===== src/rtl/seq_gen_4bit.sv =====
// seq_gen_4bit
// Serial pattern transmitter. On an accepted start it captures a 4-bit
// pattern and a repeat count, then shifts the pattern out one bit per clock
// with a qualifying valid strobe. An optional idle gap separates repetitions,
// and a one-cycle done pulse follows the last bit.
//
// Parameters:
//   GAP       : idle cycles between consecutive repetitions (0..15)
//   LSB_FIRST : 0 = pattern[3] sent first, 1 = pattern[0] sent first
// Ports:
//   clk       : clock, all state changes on the rising edge
//   rst       : synchronous active-low reset
//   start     : transfer request, accepted only in IDLE
//   pattern   : 4-bit pattern, captured on the accepting edge
//   reps      : repetition count minus one, captured on the accepting edge
//   out       : serial data bit, 0 whenever out_valid is 0
//   out_valid : out carries a pattern bit this cycle
//   busy      : transfer in progress (SHIFT or GAP)
//   done      : one-cycle pulse after the last bit
//
// Handshake: start is a level sampled at each rising edge; it is acted on only
// when the FSM is IDLE, otherwise it is dropped (never queued). There is no
// back-pressure on the serial side: every cycle with out_valid=1 carries one
// bit that the consumer must take.
module seq_gen_4bit #(
  parameter int unsigned GAP       = 0,
  parameter bit          LSB_FIRST = 1'b0
) (
  input  logic       clk,
  input  logic       rst,
  input  logic       start,
  input  logic [3:0] pattern,
  input  logic [3:0] reps,
  output logic       out,
  output logic       out_valid,
  output logic       busy,
  output logic       done
);

  typedef enum logic [1:0] {
    S_IDLE  = 2'd0,
    S_SHIFT = 2'd1,
    S_GAP   = 2'd2,
    S_DONE  = 2'd3
  } state_t;

  // Terminal value of the gap counter; the counter runs 0..GAP-1.
  localparam logic [3:0] GAP_LAST = (GAP == 0) ? 4'd0 : 4'(GAP - 1);

  state_t     state_q, state_d;
  logic [3:0] pat_q, pat_d;
  logic [3:0] rep_q, rep_d;
  logic [1:0] idx_q, idx_d;
  logic [3:0] gap_q, gap_d;

  logic [1:0] bit_sel;
  logic       out_d;

  // Next-state and counter logic.
  always_comb begin
    state_d = state_q;
    pat_d   = pat_q;
    rep_d   = rep_q;
    idx_d   = idx_q;
    gap_d   = gap_q;
    case (state_q)
      S_IDLE: begin
        if (start) begin
          pat_d   = pattern;
          rep_d   = reps;
          idx_d   = 2'd0;
          gap_d   = 4'd0;
          state_d = S_SHIFT;
        end
      end
      S_SHIFT: begin
        if (idx_q == 2'd3) begin
          idx_d = 2'd0;
          if (rep_q == 4'd0) begin
            state_d = S_DONE;
          end else begin
            rep_d = rep_q - 4'd1;
            if (GAP != 0) begin
              gap_d   = 4'd0;
              state_d = S_GAP;
            end
            // GAP == 0: stay in SHIFT at index 0, no bubble.
          end
        end else begin
          idx_d = idx_q + 2'd1;
        end
      end
      S_GAP: begin
        if (gap_q == GAP_LAST) begin
          gap_d   = 4'd0;
          idx_d   = 2'd0;
          state_d = S_SHIFT;
        end else begin
          gap_d = gap_q + 4'd1;
        end
      end
      S_DONE: begin
        // start is deliberately ignored here.
        state_d = S_IDLE;
      end
      default: state_d = S_IDLE;
    endcase
  end

  // Outputs are registered copies of what the next state presents, so they
  // line up with the state during the following cycle.
  always_comb begin
    bit_sel = LSB_FIRST ? idx_d : ~idx_d;
    out_d   = (state_d == S_SHIFT) && pat_d[bit_sel];
  end

  always_ff @(posedge clk) begin
    if (!rst) begin
      state_q   <= S_IDLE;
      pat_q     <= 4'd0;
      rep_q     <= 4'd0;
      idx_q     <= 2'd0;
      gap_q     <= 4'd0;
      out       <= 1'b0;
      out_valid <= 1'b0;
      busy      <= 1'b0;
      done      <= 1'b0;
    end else begin
      state_q   <= state_d;
      pat_q     <= pat_d;
      rep_q     <= rep_d;
      idx_q     <= idx_d;
      gap_q     <= gap_d;
      out       <= out_d;
      out_valid <= (state_d == S_SHIFT);
      busy      <= (state_d == S_SHIFT) || (state_d == S_GAP);
      done      <= (state_d == S_DONE);
    end
  end

endmodule

===== config.mk =====
export PLATFORM = ihp-sg13g2
export DESIGN_NAME = seq_gen_4bit
export DESIGN_NICKNAME = d
export VERILOG_FILES = /design/src/rtl/seq_gen_4bit.sv
export SDC_FILE = /design/constraint.sdc
export NUM_CORES = 1
export LEC_CHECK = 0
export ABC_AREA = 0
export BUFFER_PORTS_ARGS = -buffer_cell sg13g2_buf_4
export CORE_AREA = 24 24 87 90
export CTS_CLUSTER_DIAMETER = 100
export DETAILED_ROUTE_END_ITERATION = 10
export DIE_AREA = 0 0 111 114
export PLACE_DENSITY = 0.8
export SYNTH_ARGS = -nofsm -noshare
export SYNTH_HDL_FRONTEND = slang
export SYNTH_SLANG_ARGS = --single-unit

===== constraint.sdc =====
create_clock -name clk -period 1.1 [get_ports clk]
set_input_delay 0.22 -clock clk [delete_from_list [all_inputs] [get_ports clk]]
set_output_delay 0.22 -clock clk [all_outputs]
set_load 0.05 [all_outputs]

==> results of run 1 <==
## tightest hold or removal path: stages
cell,delay [ps]
buf_4,60
a21oi_1,70
a221oi_1,60
## layout by cell type, fill, tap and decap left out, types with 5 or more instances in the layout
master     n
and2_1     9
o21ai_1    8
buf_2     12
inv_1      6
nand2b_1   5
buf_4     14
a22oi_1    6
dfrbpq_1  16
nor2_1    11
tiehi     20
buf_1     27
nor3_1     5
## cells in the mapped netlist
| library cell | instances |
|---|---|
| nor4_1 | 1 |
| buf_1 | 2 |
| tiehi | 1 |
| a22oi_1 | 6 |
| nand3b_1 | 1 |
| nor3_1 | 5 |
| mux4_1 | 1 |
| and2_1 | 9 |
| a21o_1 | 4 |
| nor2b_1 | 4 |
| nor3_2 | 1 |
| nor4_2 | 1 |
| buf_8 | 1 |
| nand3_1 | 4 |
| mux2_1 | 4 |
| a21oi_1 | 5 |
| inv_1 | 6 |
| nand2b_1 | 6 |
| a221oi_1 | 3 |
| or4_1 | 1 |
| dfrbpq_1 | 20 |
| nor2_1 | 11 |
| o21ai_1 | 8 |
| nand2_1 | 4 |
## area by class of cell
type | instances | share of cell area (%)
Tie cell | 20 | 5.74
Sequential cell | 20 | 39.0
Multi-Input combinational cell | 79 | 33.9
Clock buffer | 8 | 2.65
Inverter | 6 | 1.29
Timing Repair Buffer | 45 | 17.4
## metal layers
| layer | part of all wire, % | routed length, µm | track usage (%) |
|---|---|---|---|
| Metal2 | 56 | 1970 | 12.3 |
| Metal3 | 37 | 1280 | 6.00 |
| Metal4 | 7.1 | 249 | 0.116 |
| Metal5 | 0 | 0 | 0 |
## logic make-up (layout without fill, tap and decap cells)
logic type | count (synthesis) | in the layout | synth area share (%)
compound gates | 26 | 26 | 14.7
buf+inv | 9 | 59 | 3.75
flops | 20 | 20 | 52.0
mux | 5 | 5 | 5.87
other cells | 1 | 20 | 0.385
simple gates | 48 | 48 | 23.3
## stage by stage
step / std cells / hold WS [ps]
3_5_place_dp: 166 / 316
5_1_grt: 178 / 251
6_report: 178 / 241
3_3_place_gp: 166 / 302
4_1_cts: 176 / 246
2_1_floorplan: 128 / 283
## power by group through the flow
stage / Clock, mW / Combinational [mW] / Sequential (mW)
global route: 0.325 / 0.194 / 1.03
CTS: 0.282 / 0.166 / 1.03
floorplan: 0 / 0.0901 / 1.05
detailed placement: 0 / 0.163 / 1.05
finish: 0.279 / 0.173 / 1.03
global placement: 0 / 0.159 / 1.05
## what timing repair did
action                                  in CTS  in global routing
resized for setup                            3                  6
setup buffers                                2                  2
endpoints found under the setup margin       3                  7
pin swaps                                    1                  6
endpoints found under the hold margin        0                  0
## sequential cells by signal, indices dropped and copies added (netlist names)
signal,flops
rep_q,4
done,1
out,1
out_valid,1
gap_q,4
busy,1
pat_q,4
state_q,2
idx_q,2
## worst paths after layout
check,startpoint,depth (start not counted),endpoint
worst max-delay path,gap_q[3],6,out
worst min-delay path,reps[0],3,rep_q[0]
worst max register to register,gap_q[3],6,out
worst min register to register,rep_q[2],2,rep_q[2]
==> impl_metrics.json, run 1 <==
{
  "outcome": "finished clean",
  "root_buffer": "buf_2",
  "powerDensity_mw_per_mm2": 587,
  "max_freq_mhz": 912,
  "wl_mm": 3.50,
  "drive_gt1_share_pct": 20.8,
  "synth_area_leaders": "dfrbpq_1, and2_1, nor2_1",
  "finalCriticalPeriod_ps": 1100,
  "via_count": 947,
  "grtUsageTotal_pct": 4.39,
  "rsz0062_at_grt": "true",
  "switching_power_uw": 259,
  "worst_setup_path_end_kind": "flip-flop",
  "synth_area_leader_cell": "dfrbpq_1",
  "drv_fanout": 0,
  "nets": 188,
  "grt_pass1_vias": 1004,
  "rows": 16,
  "seq_power_share_pct": 69.6,
  "critPathTopFamily": "simple AND/OR/NAND/NOR gates",
  "placed_cell_area_mm2": 0.00240,
  "drv_cap": 0,
  "netlist_area_mm2": 0.00189,
  "grt_pass1_wl_mm": 6.05,
  "post_drt_wl_per_cell_um": 19.7,
  "cp.arrival_ps": 1180,
  "first_pass_iters": 4,
  "fill_cells": 183,
  "hold_class": "input pin to flip-flop",
  "cts_max_path_buffers": 2,
  "path_clk_slew_ps": 70,
  "syn2layout_area_growth_pct": 34.2,
  "swShare_pct": 17.5,
  "hpwl_mm": 2.67,
  "pre_cts_ws_ps": -16.7,
  "start_kind": "flip-flop",
  "viasPerCell": 5.32,
  "drt_iter0_markers": 95,
  "cts_hold_buf": 0,
  "ant_nets": 0,
  "num_io_pins": 15,
  "insertion_delay_ps": 200,
  "die_w_um": 111,
  "finalMaxSlewViolations": 0,
  "taps": 0,
  "h-tree-depth": 2,
  "fin_ws_ps": 3.00,
  "multi_input_area_um2": 856,
  "post-route-period-util_pct": 99.7,
  "grt_max_degree": 9,
  "antenna_found_initial": 0,
  "crit_path_max_incr_delay_ps": 220,
  "irDropWorstVdd_mv": 5.09,
  "start_util_pct": 49.6,
  "globalplace.congestion": 0.473,
  "cts_tree": "built",
  "postSynthAreaPerCell_um2": 17.3,
  "clock-skew-final_ps": 11.7,
  "critPathRequiredTime_ps": 1190,
  "synth.distinct_cells": 24,
  "worstMarginPinSlew_ps": 206,
  "finalHoldViolCount": 0,
  "die_area_mm2": 0.0127,
  "io_buffers": 14,
  "cp_num_buf_inv": 1,
  "fin_area_mm2": 0.00253,
  "yosys_warnings": 1,
  "rrSetupSlack_ps": 3,
  "power_mw": 1.49,
  "grt_overflow_total": 0,
  "final_util_pct": 66.5,
  "seqCellArea_um2": 987,
  "crit_type": "flip-flop to flip-flop",
  "relSlewSlack_pct": 91.8,
  "ys_seq_elements": 20,
  "cellLeakagePower_nw": 95.0,
  "syn_inst": 109,
  "intPower_mw": 1.23,
  "finalSetupTns_ps": 0,
  "die_h_um": 114,
  "comb_power_share_pct": 11.7,
  "cp_max_fo": 2,
  "cp_cell_sequence": "nor4_2 -> nand2_1 -> a221oi_1 -> buf_2 -> mux4_1 -> and2_1",
  "drc": 0,
  "power_frac_clock_pct": 18.8,
  "synth.top_cell.area_share_pct": 52.0,
  "setup_viol": 0,
  "cts_sinks": 20,
  "n_antenna_cell": 0,
  "slowest_stage": "mux4_1",
  "ys_seq_area_share_pct": 52.0,
  "cts_made_buffers": 5,
  "coreArea_mm2": 0.00380
}
(Power assumes the default switching activity.)
==> run 2: changes to the inputs <==
--- a/config.mk
+++ b/config.mk
@@ -11,7 +11,7 @@
 export CTS_CLUSTER_DIAMETER = 100
 export DETAILED_ROUTE_END_ITERATION = 10
 export DIE_AREA = 0 0 111 114
-export PLACE_DENSITY = 0.8
+export PLACE_DENSITY = 0.77
 export SYNTH_ARGS = -nofsm -noshare
 export SYNTH_HDL_FRONTEND = slang
 export SYNTH_SLANG_ARGS = --single-unit
==> constraint.sdc (replaced) <==
create_clock -name clk -period 1.11 [get_ports clk]
set_input_delay 0.222 -clock clk [delete_from_list [all_inputs] [get_ports clk]]
set_output_delay 0.222 -clock clk [all_outputs]
set_load 0.05 [all_outputs]
==> impl_metrics.json, run 2 (same netlist as run 1, synthesis figures left out) <==
{
  "outcome": "finished clean",
  "via_count": 987,
  "coreArea_mm2": 0.00380,
  "fill_cells": 197,
  "drt_iter0_markers": 80,
  "critPathRequiredTime_ps": 1180,
  "placed_cell_area_mm2": 0.00239,
  "r2r_cells": 7,
  "rrSetupSlack_ps": 20,
  "grt_max_degree": 9,
  "path_clk_slew_ps": 50,
  "antenna_found_initial": 0,
  "layout_common_cells": "buf_1, tiehi, dfrbpq_1",
  "fin_cells": 178,
  "largest_registers": "gap_q: 4 flops, pat_q: 4 flops, rep_q: 4 flops",
  "fin_area_mm2": 0.00252,
  "final_util_pct": 66.3,
  "worstMarginPinSlew_ps": 219,
  "whs_endpoint": "rep_q[0]",
  "start_kind": "flip-flop",
  "timing.hold.worst.start": "reps[0]",
  "finalMaxSlewViolations": 0,
  "holdWs_ps": 261,
  "cts_tree": "built",
  "h-tree-depth": 2,
  "cts_hold_buf": 0,
  "powerDensity_mw_per_mm2": 580,
  "num_io_pins": 15,
  "die_area_mm2": 0.0127,
  "cp_max_fo": 5,
  "cts_max_path_buffers": 2,
  "grtUsageTotal_pct": 4.00,
  "nets": 188,
  "viasPerCell": 5.54,
  "die_w_um": 111,
  "insertion_delay_ps": 190,
  "crit_type": "flip-flop to flip-flop",
  "dr_wl_metal3_mm": 1.35,
  "clock-skew-final_ps": 4.87,
  "rr_startpoint": "rep_q[0]",
  "intPower_mw": 1.22,
  "drv_cap": 0,
  "switching_power_uw": 245,
  "final_common_cell": "buf_1",
  "comb_power_share_pct": 12.0,
  "seq_power_share_pct": 69.9,
  "place_inst": 163,
  "drive_gt1_share_pct": 18.5,
  "hold_path_depth": 3,
  "hpwl_mm": 2.74,
  "post_drt_wl_per_cell_um": 19.2,
  "cts_made_buffers": 5,
  "io_buffers": 14,
  "start_util_pct": 49.6,
  "hold_class": "input pin to flip-flop",
  "wl_mm": 3.41,
  "cp.arrival_ps": 1160,
  "worst_setup_path_end_kind": "flip-flop",
  "ant_nets": 0,
  "grt_pass1_wl_mm": 5.43,
  "finalHoldViolCount": 0,
  "rows": 16,
  "cts_sinks": 20,
  "cellLeakagePower_nw": 93.1,
  "dr_wl_metal4_um": 219,
  "taps": 0,
  "die_h_um": 114,
  "power_frac_clock_pct": 18.1,
  "routedLengthmetal2_mm": 1.83,
  "max_freq_mhz": 917,
  "irDropWorstVdd_mv": 3.08,
  "rsz0062_at_grt": "true",
  "drc": 0,
  "reg2reg_to": "rep_q[1]",
  "n_antenna_cell": 0,
  "setup_viol": 0,
  "root_buffer": "buf_2",
  "finalCriticalPeriod_ps": 1090,
  "globalplace.congestion": 0.476,
  "relSlewSlack_pct": 91.3,
  "grt_overflow_total": 0,
  "syn2layout_area_growth_pct": 33.8,
  "drv_fanout": 0,
  "swShare_pct": 16.8,
  "post-route-period-util_pct": 98.3,
  "first_pass_iters": 4,
  "grt_pass1_vias": 946
}
## run 2: final cells by class
cell class | instances | area (µm²) | share of cell area, %
Clock buffer | 8 | 67.1 | 2.66
Inverter | 6 | 32.7 | 1.29
Multi-Input combinational cell | 79 | 836 | 33.2
Sequential cell | 20 | 987 | 39.1
Tie cell | 20 | 145 | 5.76
Timing Repair Buffer | 45 | 454 | 18.0
## run 2: worst max path at each step
| stage | start | slack (ps) | to | cells after the start |
|---|---|---|---|---|
| 2_1_floorplan | gap_q[1] | -10 | out | 5 |
| 3_3_place_gp | start | 30 | out | 7 |
| 3_5_place_dp | start | -10 | out | 7 |
| 4_1_cts | gap_q[3] | 8 | out | 6 |
| 5_1_grt | gap_q[3] | -80 | out | 6 |
| 6_report | rep_q[0] | 20 | rep_q[1] | 7 |
## run 2: power by group through the flow
stage	Clock [mW]	Sequential (mW)	Combinational, mW
4_1_cts	0.276	1.02	0.167
3_3_place_gp	0	1.04	0.159
5_1_grt	0.304	1.02	0.193
3_5_place_dp	0	1.04	0.165
6_report	0.265	1.02	0.176
2_1_floorplan	0	1.04	0.0893
## run 2: metrics by stage
step,setup TNS (ps),setup WS [ps],total power [mW]
after floorplan,-13.9,-13.9,1.13
after global placement,0,26.0,1.19
after detailed placement,-10.4,-10.4,1.20
after CTS,0,7.66,1.46
after global routing,-232,-82.5,1.52
final,0,19.1,1.46
## run 2: what timing repair did
item	CTS	global route
setup endpoints to repair	2	4
pin swaps	3	4
setup buffers	2	5
cloned	0	0
resized for setup	1	4
endpoints found under the hold margin	0	0
## run 2: metal layers
metal	up-vias	track usage [%]	part of all wire [%]
Metal3	47	5.60	40
Metal1	519	-	-
Metal4	3	0	6.4
Metal2	418	11.2	54
Metal5	-	0	0.38
## run 2: worst max-delay path, cell delays in order, from the launching register on
cell	delay [ps]
dfrbpq_1	210
nor4_1	240
a221oi_1	140
buf_2	120
buf_2	80
o21ai_1	40
a22oi_1	90
nor2_1	50
